### config.mk
export PLATFORM = ihp-sg13g2
export DESIGN_NAME = access_lockout_ctrl_flat
export DESIGN_NICKNAME = d
export VERILOG_FILES = /design/src/rtl/access_lockout_ctrl_if.sv /design/src/rtl/access_lockout_ctrl.sv /design/src/flat_wrapper.sv
export SDC_FILE = /design/constraint.sdc
export NUM_CORES = 1
export LEC_CHECK = 0
export ABC_CLOCK_PERIOD_IN_PS = 2500
export BUFFER_PORTS_ARGS = -buffer_cell sg13g2_buf_2
export CAP_MARGIN = 20
export CORE_MARGIN = 30
export CORE_UTILIZATION = 50
export CTS_CLUSTER_DIAMETER = 50
export DETAILED_ROUTE_END_ITERATION = 6
export GPL_TIMING_DRIVEN = 0
export PLACE_DENSITY = 0.74
export SYNTH_ARGS = -nofsm -noshare
export SYNTH_HDL_FRONTEND = slang
export SYNTH_SLANG_ARGS = --single-unit
### constraint.sdc
create_clock -name clk -period 2.5 [get_ports clk]
set_input_delay 0.375 -clock clk [delete_from_list [all_inputs] [get_ports clk]]
set_output_delay 0.375 -clock clk [all_outputs]
set_load 0.02 [all_outputs]
### src/rtl/access_lockout_ctrl_if.sv
// Attempt/status bundle between the password checker side and access_lockout_ctrl.
// master drives submit/match and observes status; slave is the controller side.
interface access_lockout_ctrl_if #(
  parameter int unsigned MAX_FAILS = 3
);
  localparam int unsigned FC_W = $clog2(MAX_FAILS + 1);

  logic            submit;
  logic            match;
  logic            unlocked;
  logic            locked_out;
  logic [FC_W-1:0] fail_cnt;
  logic            attempt_ok;
  logic            attempt_bad;
  logic [1:0]      state_dbg;

  modport master (
    output submit, match,
    input  unlocked, locked_out, fail_cnt, attempt_ok, attempt_bad, state_dbg
  );

  modport slave (
    input  submit, match,
    output unlocked, locked_out, fail_cnt, attempt_ok, attempt_bad, state_dbg
  );
endinterface

### src/rtl/access_lockout_ctrl.sv
// Timed unlock / lockout controller driven by the password checker's match flag.
// Define SUBMIT_EDGE_EN to treat submit as a button level (rising-edge qualified).
module access_lockout_ctrl #(
  parameter int unsigned MAX_FAILS      = 3,
  parameter int unsigned UNLOCK_CYCLES  = 100_000_000,
  parameter int unsigned LOCKOUT_CYCLES = 500_000_000
) (
  input logic                  clk,
  input logic                  rst,
  access_lockout_ctrl_if.slave bus
);
  localparam int unsigned TMR_MAX = (UNLOCK_CYCLES > LOCKOUT_CYCLES) ? UNLOCK_CYCLES
                                                                     : LOCKOUT_CYCLES;
  localparam int unsigned TMR_W   = $clog2(TMR_MAX + 1);
  localparam int unsigned FC_W    = $clog2(MAX_FAILS + 1);

  typedef enum logic [1:0] {
    IDLE = 2'b00,
    OPEN = 2'b01,
    LOCK = 2'b10
  } state_t;

  state_t           state;
  logic [TMR_W-1:0] timer;
  logic [FC_W-1:0]  fail_next;
  logic             sub_evt;

  assign fail_next = bus.fail_cnt + FC_W'(1);

`ifdef SUBMIT_EDGE_EN
  // submit_q resets high so a button held through reset release is not an attempt.
  logic submit_q;

  always_ff @(posedge clk or posedge rst) begin
    if (rst) submit_q <= 1'b1;
    else     submit_q <= bus.submit;
  end

  assign sub_evt = bus.submit & ~submit_q;
`else
  assign sub_evt = bus.submit;
`endif

  always_ff @(posedge clk or posedge rst) begin
    if (rst) begin
      state           <= IDLE;
      timer           <= '0;
      bus.fail_cnt    <= '0;
      bus.unlocked    <= 1'b0;
      bus.locked_out  <= 1'b0;
      bus.attempt_ok  <= 1'b0;
      bus.attempt_bad <= 1'b0;
      bus.state_dbg   <= IDLE;
    end else begin
      bus.attempt_ok  <= 1'b0;
      bus.attempt_bad <= 1'b0;
      case (state)
        IDLE: begin
          if (sub_evt) begin
            if (bus.match) begin
              state          <= OPEN;
              timer          <= TMR_W'(UNLOCK_CYCLES - 1);
              bus.fail_cnt   <= '0;
              bus.attempt_ok <= 1'b1;
              bus.unlocked   <= 1'b1;
              bus.state_dbg  <= OPEN;
            end else begin
              bus.attempt_bad <= 1'b1;
              bus.fail_cnt    <= fail_next;
              if (fail_next == FC_W'(MAX_FAILS)) begin
                state          <= LOCK;
                timer          <= TMR_W'(LOCKOUT_CYCLES - 1);
                bus.locked_out <= 1'b1;
                bus.state_dbg  <= LOCK;
              end
            end
          end
        end
        OPEN: begin
          if (timer == '0) begin
            state         <= IDLE;
            bus.unlocked  <= 1'b0;
            bus.state_dbg <= IDLE;
          end else begin
            timer <= timer - TMR_W'(1);
          end
        end
        LOCK: begin
          if (timer == '0) begin
            state          <= IDLE;
            bus.fail_cnt   <= '0;
            bus.locked_out <= 1'b0;
            bus.state_dbg  <= IDLE;
          end else begin
            timer <= timer - TMR_W'(1);
          end
        end
        default: begin
          state          <= IDLE;
          timer          <= '0;
          bus.fail_cnt   <= '0;
          bus.unlocked   <= 1'b0;
          bus.locked_out <= 1'b0;
          bus.state_dbg  <= IDLE;
        end
      endcase
    end
  end
endmodule

### src/flat_wrapper.sv
// flat-port wrapper written by rule: the top's interface ports become plain ports
module access_lockout_ctrl_flat 
#(
  parameter int unsigned MAX_FAILS      = 3,
  parameter int unsigned UNLOCK_CYCLES  = 100_000_000,
  parameter int unsigned LOCKOUT_CYCLES = 500_000_000
)
  (clk, rst, bus_submit, bus_match, bus_unlocked, bus_locked_out, bus_fail_cnt, bus_attempt_ok, bus_attempt_bad, bus_state_dbg);
  access_lockout_ctrl_if #(.MAX_FAILS(MAX_FAILS)) bus_i ();
  input logic clk;
  input logic rst;
  input wire logic [$bits(bus_i.submit)-1:0] bus_submit;
  input wire logic [$bits(bus_i.match)-1:0] bus_match;
  output wire logic [$bits(bus_i.unlocked)-1:0] bus_unlocked;
  output wire logic [$bits(bus_i.locked_out)-1:0] bus_locked_out;
  output wire logic [$bits(bus_i.fail_cnt)-1:0] bus_fail_cnt;
  output wire logic [$bits(bus_i.attempt_ok)-1:0] bus_attempt_ok;
  output wire logic [$bits(bus_i.attempt_bad)-1:0] bus_attempt_bad;
  output wire logic [$bits(bus_i.state_dbg)-1:0] bus_state_dbg;
  assign bus_i.submit = bus_submit;
  assign bus_i.match = bus_match;
  assign bus_unlocked = bus_i.unlocked;
  assign bus_locked_out = bus_i.locked_out;
  assign bus_fail_cnt = bus_i.fail_cnt;
  assign bus_attempt_ok = bus_i.attempt_ok;
  assign bus_attempt_bad = bus_i.attempt_bad;
  assign bus_state_dbg = bus_i.state_dbg;
  access_lockout_ctrl #(.MAX_FAILS(MAX_FAILS), .UNLOCK_CYCLES(UNLOCK_CYCLES), .LOCKOUT_CYCLES(LOCKOUT_CYCLES)) u_core (.clk(clk), .rst(rst), .bus(bus_i));
endmodule
# Word-level counts from Yosys, hierarchy flattened
# Index checks and enable logic that the tools add are counted.
# word_totals
ff_bits	37
inputBits	4
output_inout_bits	8
word_cells	58
# classes
add_sub_neg	2
eq_ne	12
muxes	27
bitwise_logic	2
n_reduce_logical	8
# op_table
cell	n
29-bit two-way mux	4
29-bit one-hot mux with 2 select lines	1
29-bit logical NOT	1
29-bit by 1-bit subtractor with 29-bit output (second input constant)	1
1-bit two-way mux	12
2-bit two-way mux	6
3-bit AND reduction	3
2-bit by 1-bit inequality test with 1-bit output (second input constant)	4
2-bit inequality test (second input constant)	4
1-bit one-hot mux with 3 select lines	2
2-bit one-hot mux with 3 select lines	1
5-bit AND reduction	1
2-bit equality test (second input constant)	2
2-bit one-hot mux with 2 select lines	1
4-bit AND reduction	1
3-bit by 2-bit inequality test with 1-bit output (second input constant)	1
2-bit by 1-bit adder with 2-bit output (second input constant)	1
2-bit by 1-bit equality test with 1-bit output (second input constant)	1
2-bit logical NOT	1
1-bit NOT	2
2-bit OR reduction	1

# Depth between registers and ports, before layout
# Gate-level depths: netlist of run 1.
# logic_depth
word_depth	6
mapped_depth	9
ltp_nobuf	6

# Least setup slack after synthesis of run 1
# No wires, ideal clock.
# synth_timing
path_kind	reg-to-reg
from	reg u_core.timer[18]
to	reg u_core.timer[0]
setup_time_ns	0.126
t_arrival_ns	1.193
required_ns	2.374
path_slack_ns	1.181
path_stages_with_launch	9
path_buffers	2
synth_period_minus_slack_ns	1.319
path_cell_list	dfrbpq_1 nor4_2 and4_1 buf_8 nand3_1 buf_4 o21ai_1 mux2_1 o21ai_1
# synth_between
elab_chain_cells	3
# synth_rtl
item	line	source
from (decl)	access_lockout_ctrl.sv:24	logic [TMR_W-1:0] timer;
from (signal assigned)	access_lockout_ctrl.sv:62	timer <= TMR_W'(UNLOCK_CYCLES - 1);
from (signal assigned)	access_lockout_ctrl.sv:72	timer <= TMR_W'(LOCKOUT_CYCLES - 1);
from (signal assigned)	access_lockout_ctrl.sv:85	timer <= timer - TMR_W'(1);
29-bit logical NOT	access_lockout_ctrl.sv:80, access_lockout_ctrl.sv:89	
2-bit inequality test (no source line)	n/a	
3-bit AND reduction (no source line)	n/a	
# No other way between the ends.
# A chain may end at the register's enable or synchronous reset.

==> results of run 1 <==
==> area by class of cell <==
class	count	share of cell area
Clock buffer	9	0.0294
Timing Repair Buffer	29	0.0519
Clock inverter	3	0.00368
Inverter	14	0.0172
Sequential cell	37	0.408
Multi-Input combinational cell	202	0.452
Buffer	15	0.0380
==> power groups by stage <==
stage / clock network [mW] / logic, mW / registers, mW
2_1_floorplan: 0 / 0.302 / 1.11
3_3_place_gp: 0 / 0.427 / 1.12
3_5_place_dp: 0 / 0.452 / 1.12
4_1_cts: 0.275 / 0.457 / 1.11
5_1_grt: 0.296 / 0.504 / 1.13
6_report: 0.270 / 0.458 / 1.12
==> worst min-delay path, stage by stage, from the launching register on <==
cell and delay, ns:
dfrbpq_1 0.18, nand2_1 0.04, o21ai_1 0.05
==> per-layer routing <==
layer | GRT usage | vias up | wire length, um
Metal1 | - | 1068 | -
Metal2 | 0.125 | 1024 | 3610
Metal3 | 0.0857 | 90 | 3970
Metal4 | 0.000616 | 2 | 615
Metal5 | 0 | - | 30
==> worst max path at each step <==
stage / end / cells past startpoint / slack (ns) / startpoint
final: u_core.timer[25] / 8 / 0.75 / u_core.bus.state_dbg[1]
after floorplan: u_core.timer[0] / 8 / 1.18 / u_core.timer[18]
after CTS: u_core.timer[25] / 8 / 0.78 / u_core.bus.state_dbg[1]
after global routing: u_core.timer[1] / 9 / 0.65 / u_core.bus.fail_cnt[0]
after global placement: u_core.timer[15] / 8 / 0.83 / bus_submit
after detailed placement: u_core.timer[15] / 10 / 0.63 / bus_submit
==> sequential cells by signal, indices dropped and copies added (netlist names) <==
| signal | cells |
|---|---|
| u_core.bus.attempt_bad | 1 |
| u_core.bus.attempt_ok | 1 |
| u_core.bus.fail_cnt | 2 |
| u_core.bus.locked_out | 1 |
| u_core.bus.state_dbg | 2 |
| u_core.bus.unlocked | 1 |
| u_core.timer | 29 |
==> cells in the final DEF (no fill, tap or decap), types with 6 or more instances in the layout <==
cell      count
nor2_1       21
nor3_1       11
a21oi_1      26
a21o_1        6
nand4_1       6
buf_2        14
buf_1        25
nor4_2        6
buf_4        12
nand3_1      18
nor4_1        8
nand2_1      18
dfrbpq_1     37
inv_1        17
o21ai_1      41
nand2b_1      6
==> cell families (layout without fill, tap and decap cells) <==
group | after synthesis | after routing
buf+inv | 29 | 70
flops | 37 | 37
simple gates | 112 | 112
mux | 1 | 1
compound gates | 80 | 80
xor+xnor | 9 | 9
==> through the flow <==
| step | hold WS [ns] | instance area, um^2 | worst slack (ns) | instances |
|---|---|---|---|---|
| finish | 0.301 | 4440 | 0.755 | 309 |
| CTS | 0.303 | 4440 | 0.775 | 309 |
| floorplan | 0.272 | 4060 | 1.18 | 268 |
| global placement | 0.284 | 4160 | 0.825 | 279 |
| detailed placement | 0.290 | 4290 | 0.627 | 297 |
| global route | 0.299 | 4440 | 0.646 | 309 |
==> metrics.md, run 1 <==
| Metric | Value |
|---|---|
| Vias/cell | 7.07 |
| Compound-Gate Fraction of Synth Area | 0.191 |
| Ports | 12 |
| GRT overflow | 0 |
| R2R Setup Slk | 0.75 ns |
| Sw Ratio | 0.286 |
| Initial Util | 0.521 |
| Post-detail-place hpwl | 6230 um |
| Max Cap Viol | 0 |
| Sequential share of power | 0.605 |
| Layout cell share with drive strength beyond 1 | 0.110 |
| Power per Cell Area | 415 mW/mm^2 |
| Fin Setup TNS | 0 ns |
| Largest family of logic cells by synthesized area | simple AND/OR/NAND/NOR gates |
| Port-buffer cells | 11 |
| Synth area leaders | dfrbpq_1, o21ai_1, a21oi_1 |
| Tapcell Cnt | 0 |
| Type of the worst min-delay path | register to register |
| CTS H-tree lvls | 3 |
| Least-Margin Pin Slew | 0.417 ns |
| Max-fanout violation count | 0 |
| Slew margin rel. | 0.834 |
| CP arrival | 1.85 ns |
| Design Power | 1.84 mW |
| Number of global-route vias before repair | 2152 |
| Setup Buffers After CTS | 0 |
| Site Rows | 23 |
| Initial antenna violation count | 0 |
| Max VDD drop | 2.93 mV |
| Area fraction of the dominant cell type after synthesis | 0.446 |
| Final slew viol count | 0 |
| Final Util | 0.569 |
| Hold EP | u_core.timer[12] |
| Period utilization | 0.698 |
| Distinct cells, synth | 30 |
| Maximum clock path buffer count | 2 |
| RR Startpoint | u_core.bus.state_dbg[1] |
| CP max stage delay | 0.43 ns |
| CTS resizes | 0 |
| Net switching power figure | 0.527 mW |
| Largest net degree at the start of global routing | 9 |
| Post-synthesis xor/xnor area fraction | 0.0322 |
| Hold-fix buffers, CTS | 0 |
| Netlist Area Pre-Place | 0.00406 mm^2 |
| Period minus WS final | 1.75 ns |
| Yosys warns | 1 |
| Synthesized Nets | 272 |
| Area share of and/or/nand/nor cells after synthesis | 0.266 |
| CP Capture Type | register |
| Gate count after technology mapping | 268 |
| WP buf/inv | 4 |
| GRT Overall Usage | 0.0519 |
| Leakage | 227 nW |
| Cell taking the most area after synthesis | dfrbpq_1 |
| Syn Area/Cell | 15.2 um^2 |
| Skew final | 0.00313 ns |
| Die width | 150 um |
| First-pass GRT wire length | 13100 um |
| Result of the run | complete, no violations |
| RSZ-0062 raised after global routing | false |
| Startpoint Class | register |
| Worst path cell trace | buf_2, buf_1, inv_1, buf_1, nand2_1, nor2_1, a21o_1, a21o_1 |
| WL/cell | 26.6 um |
| Vias | 2184 |
| Diodes inserted | 0 |
| Clk slew on worst S/H paths | 0.04 ns |
| Multi-input gate area | 0.00200 mm^2 |
| Setup CP Type | register to register |
| Core ar. | 0.00780 mm^2 |
| Hold depth | 2 |
| DRT Pass-1 Iters | 4 |
| CTS tree | built |
| Final setup fails | 0 |
| GPL Wtd Cong | 0.484 |
| Total CTS buffers | 9 |
| Crit path max-delay cell type | nor2_1 |
| CP Max Fanout | 8 |
| CTS Sinks | 37 |
| Highest clock rate | 573 MHz |
| Post-synthesis mux area share | 0.00447 |
| Synth Flop Type | dfrbpq_1 |
| Clock Power Share | 0.146 |
| Worst flop-to-flop path endpoint | u_core.timer[25] |
| Sequential area share after synthesis | 0.446 |
| Die Y | 150 um |
| FF+latch count, synth | 37 |
| Worst-case reg-to-reg path depth | 8 |
| Comb pwr share | 0.248 |
| Aggregate routed wire length | 8230 um |
| Storage element area | 0.00181 mm^2 |
| CP delay by family, top | simple AND/OR/NAND/NOR gates |
| Worst min-delay path startpoint | u_core.timer[12] |
| Post-synth top cells | o21ai_1, dfrbpq_1, a21oi_1, nor2_1 |
| DRC viols | 0 |
| CTS Root Cell | buf_4 |
| Area Growth Syn to Fin | 9.29% |
| Hold Violations, Final | 0 |
| Fill count | 452 |
| Die ar. | 0.0225 mm^2 |
| Most numerous cell in the Yosys netlist | o21ai_1 |
| Data required, critical path | 2.61 ns |
| Antenna-violating nets left | 0 |
| Worst skew pair latency | 0.22 ns |
| Internal | 1.32 mW |
| NumNets Final | 312 |
| 1st-iter DRT viols | 118 |
Note: power is estimated with default switching activity, not from simulation.
==> run 2: changes to the inputs <==
- ABC_AREA: unset -> 1
- ABC_CLOCK_PERIOD_IN_PS: 2500 -> 1600
- PLACE_DENSITY: 0.74 -> 0.77
- clock period: 2.5 -> 1.6 ns (I/O delays scaled with it)
==> run 2 against run 1 <==
  * The run now ends with setup timing unresolved
  * First-iteration DRC count up 16%
  * Routed wire length decreased by 5.7%
  * Synthesized cell count decreased by 6.0%
  * Largest cell class is now registers
  * Largest power group unchanged
==> metrics.md, run 2 <==
| Metric | Value |
|---|---|
| Result of the run | complete, but fails checks |
| Failing checks | setup timing |
| CP delay by family, top | simple AND/OR/NAND/NOR gates |
| Worst min-delay path startpoint | bus_submit |
| Synth Flop Type | dfrbpq_1 |
| WP buf/inv | 2 |
| Largest net degree at the start of global routing | 9 |
| 1st-iter DRT viols | 137 |
| Period minus WS final | 1.62 ns |
| Syn Area/Cell | 14.6 um^2 |
| RSZ-0062 raised after global routing | true |
| Worst path cell trace | nor4_1, nand3_1, nor2_2, nand3_1, nand2_2, buf_2, inv_4, nand2_2, nand3_1 |
| Final slew viol count | 0 |
| Startpoint Class | register |
| Distinct cells, synth | 25 |
| CTS Sinks | 37 |
| CP max stage delay | 0.41 ns |
| Die width | 146 um |
| Post-detail-place hpwl | 4920 um |
| Initial Util | 0.517 |
| Post-synth top cells | nand2_1, dfrbpq_1, inv_1, o21ai_1, nor2_1 |
| CTS tree | built |
| Antenna-violating nets left | 0 |
| Power per Cell Area | 975 mW/mm^2 |
| Most used cell, CP | nand3_1 |
| Sequential area share after synthesis | 0.494 |
| CTS Root Cell | buf_4 |
| Max FFs per register | 29 |
| Max VDD drop | 6.13 mV |
| Port-buffer cells | 11 |
| Setup CP Type | register to register |
| Storage element area | 0.00182 mm^2 |
| GPL Wtd Cong | 0.480 |
| Most frequent cells in the layout | dfrbpq_1, buf_1, inv_1, o21ai_1 |
| Largest registers | u_core.timer: 29 flops, u_core.bus.fail_cnt: 2 flops, u_core.bus.state_dbg: 2 flops |
| Total CTS buffers | 9 |
| Final Util | 0.639 |
| Type of the worst min-delay path | input port to register |
| Number of global-route vias before repair | 1783 |
| Worst setup margin | -0.0201 ns |
| Final setup fails | 7 |
| RR Startpoint | u_core.timer[18] |
| Die ar. | 0.0212 mm^2 |
| WL/cell | 24.0 um |
| Highest clock rate | 617 MHz |
| Ports | 12 |
| Site Rows | 22 |
| Max Cap Viol | 0 |
| Maximum clock path buffer count | 2 |
| Tapcell Cnt | 0 |
| Gate count after technology mapping | 252 |
| First-pass GRT wire length | 10700 um |
| Synthesized Nets | 256 |
| Multi-input gate area | 0.00166 mm^2 |
| NumNets Final | 326 |
| GRT Overall Usage | 0.0432 |
| Clk slew on worst S/H paths | 0.04 ns |
| Commonest non-fill, non-tap cell in the layout | dfrbpq_1 |
| Most numerous cell in the Yosys netlist | nand2_1 |
| CTS H-tree lvls | 3 |
| DRC viols | 0 |
| Aggregate routed wire length | 7760 um |
| Cell taking the most area after synthesis | dfrbpq_1 |
| Hold slack | 0.241 ns |
| Vias/cell | 6.32 |
| CP Capture Type | register |
| FF+latch count, synth | 37 |
| Die Y | 146 um |
| CP arrival | 1.71 ns |
| Fill count | 353 |
| Hold-fix buffers, CTS | 0 |
| Slew margin rel. | 0.826 |
| Crit path from | u_core.timer[18] |
| Diodes inserted | 0 |
| Least-Margin Pin Slew | 0.437 ns |
| Yosys warns | 1 |
| Design Power | 4.42 mW |
| DRT Pass-1 Iters | 4 |
| GRT overflow | 0 |
| Skew final | 0.00591 ns |
| Netlist Area Pre-Place | 0.00367 mm^2 |
| Hold Violations, Final | 0 |
| Leakage | 192 nW |
| CP Max Fanout | 6 |
| Data required, critical path | 1.69 ns |
| Initial antenna violation count | 0 |
| Area fraction of the dominant cell type after synthesis | 0.494 |
| Vias | 2042 |
| Area Growth Syn to Fin | 23.6% |
| Synth area leaders | dfrbpq_1, nand2_1, o21ai_1 |
| Period utilization | 1.01 |
| Most flop-heavy register | u_core.timer |
| Layout cell share with drive strength beyond 1 | 0.235 |
| Worst skew pair latency | 0.23 ns |
| Core ar. | 0.00711 mm^2 |
| Max-fanout violation count | 0 |
| Crit path max-delay cell type | nor4_1 |
## run 2: cell types whose count changed after synthesis, moves of 7 or more
cell     change
nor3_1       -8
a22oi_1     +10
nor2_1       +7
inv_1       +17
o21ai_1     -10
nand3_1      -9
a21oi_1      -9
nand2_1     +23
## run 2: kinds of logic after synthesis
| logic type | Yosys count | share of synthesized area |
|---|---|---|
| AND/OR/NAND/NOR | 109 | 0.249 |
| AO/OA/AOI/OAI | 64 | 0.167 |
| buffers and inverters | 38 | 0.0741 |
| flip-flops | 37 | 0.494 |
| XOR/XNOR | 4 | 0.0158 |
## run 2: area by class of cell
class / count / area share
sequential: 37 / 0.400
buffer: 5 / 0.0188
inverter: 33 / 0.0428
clock buffer: 9 / 0.0288
timing repair buffer: 59 / 0.140
multi-input combinational: 177 / 0.365
clock inverter: 3 / 0.00360
## run 2: timing repair
action                     in CTS  in global routing
pin swaps                       4                 15
hold endpoints to repair        0                  0
setup endpoints to repair      36                 33
setup buffers                  13                 27
resized for setup               5                 44
## run 2: worst paths after layout
| kind | cells after the start | slack (ns) | endpoint |
|---|---|---|---|
| setup / recovery | 9 | -0.02 | u_core.timer[27] |
| hold / removal | 3 | 0.24 | u_core.bus.state_dbg[0] |
| setup reg to reg | 9 | -0.02 | u_core.timer[27] |
| hold reg to reg | 2 | 0.29 | u_core.bus.locked_out |
| max in group asynchronous | 5 | 0.62 | u_core.timer[21] |
| min in group asynchronous | 3 | 0.39 | u_core.timer[18] |
## run 2: stage by stage
step | TNS (ns) | std cells | setup slack, ns | instance area, um^2
final | -0.0867 | 323 | -0.0201 | 4540
after global routing | -2.48 | 323 | -0.113 | 4540
after CTS | -0.00280 | 299 | -0.00280 | 4110
after detailed placement | -7.84 | 274 | -0.379 | 3850
after global placement | -3.00 | 263 | -0.144 | 3770
after floorplan | 0 | 252 | 0.136 | 3670
## run 2: power breakdown
group / internal, mW / switching (mW)
Clock: 0.212 / 0.220
Sequential: 1.85 / 0.237
Combinational: 0.886 / 1.02
## run 2: routing by layer
layer	vias up	part of all wire	wire [um]	track usage
Metal4	5	0.071	548	0
Metal1	1006	-	-	-
Metal3	94	0.40	3070	0.0667
Metal5	-	0.0048	37	0
Metal2	937	0.53	4110	0.111
## run 2: worst min-delay path, cell delays in order
cell,delay (ns)
buf_2,0.06
nand2_1,0.07
o21ai_1,0.06
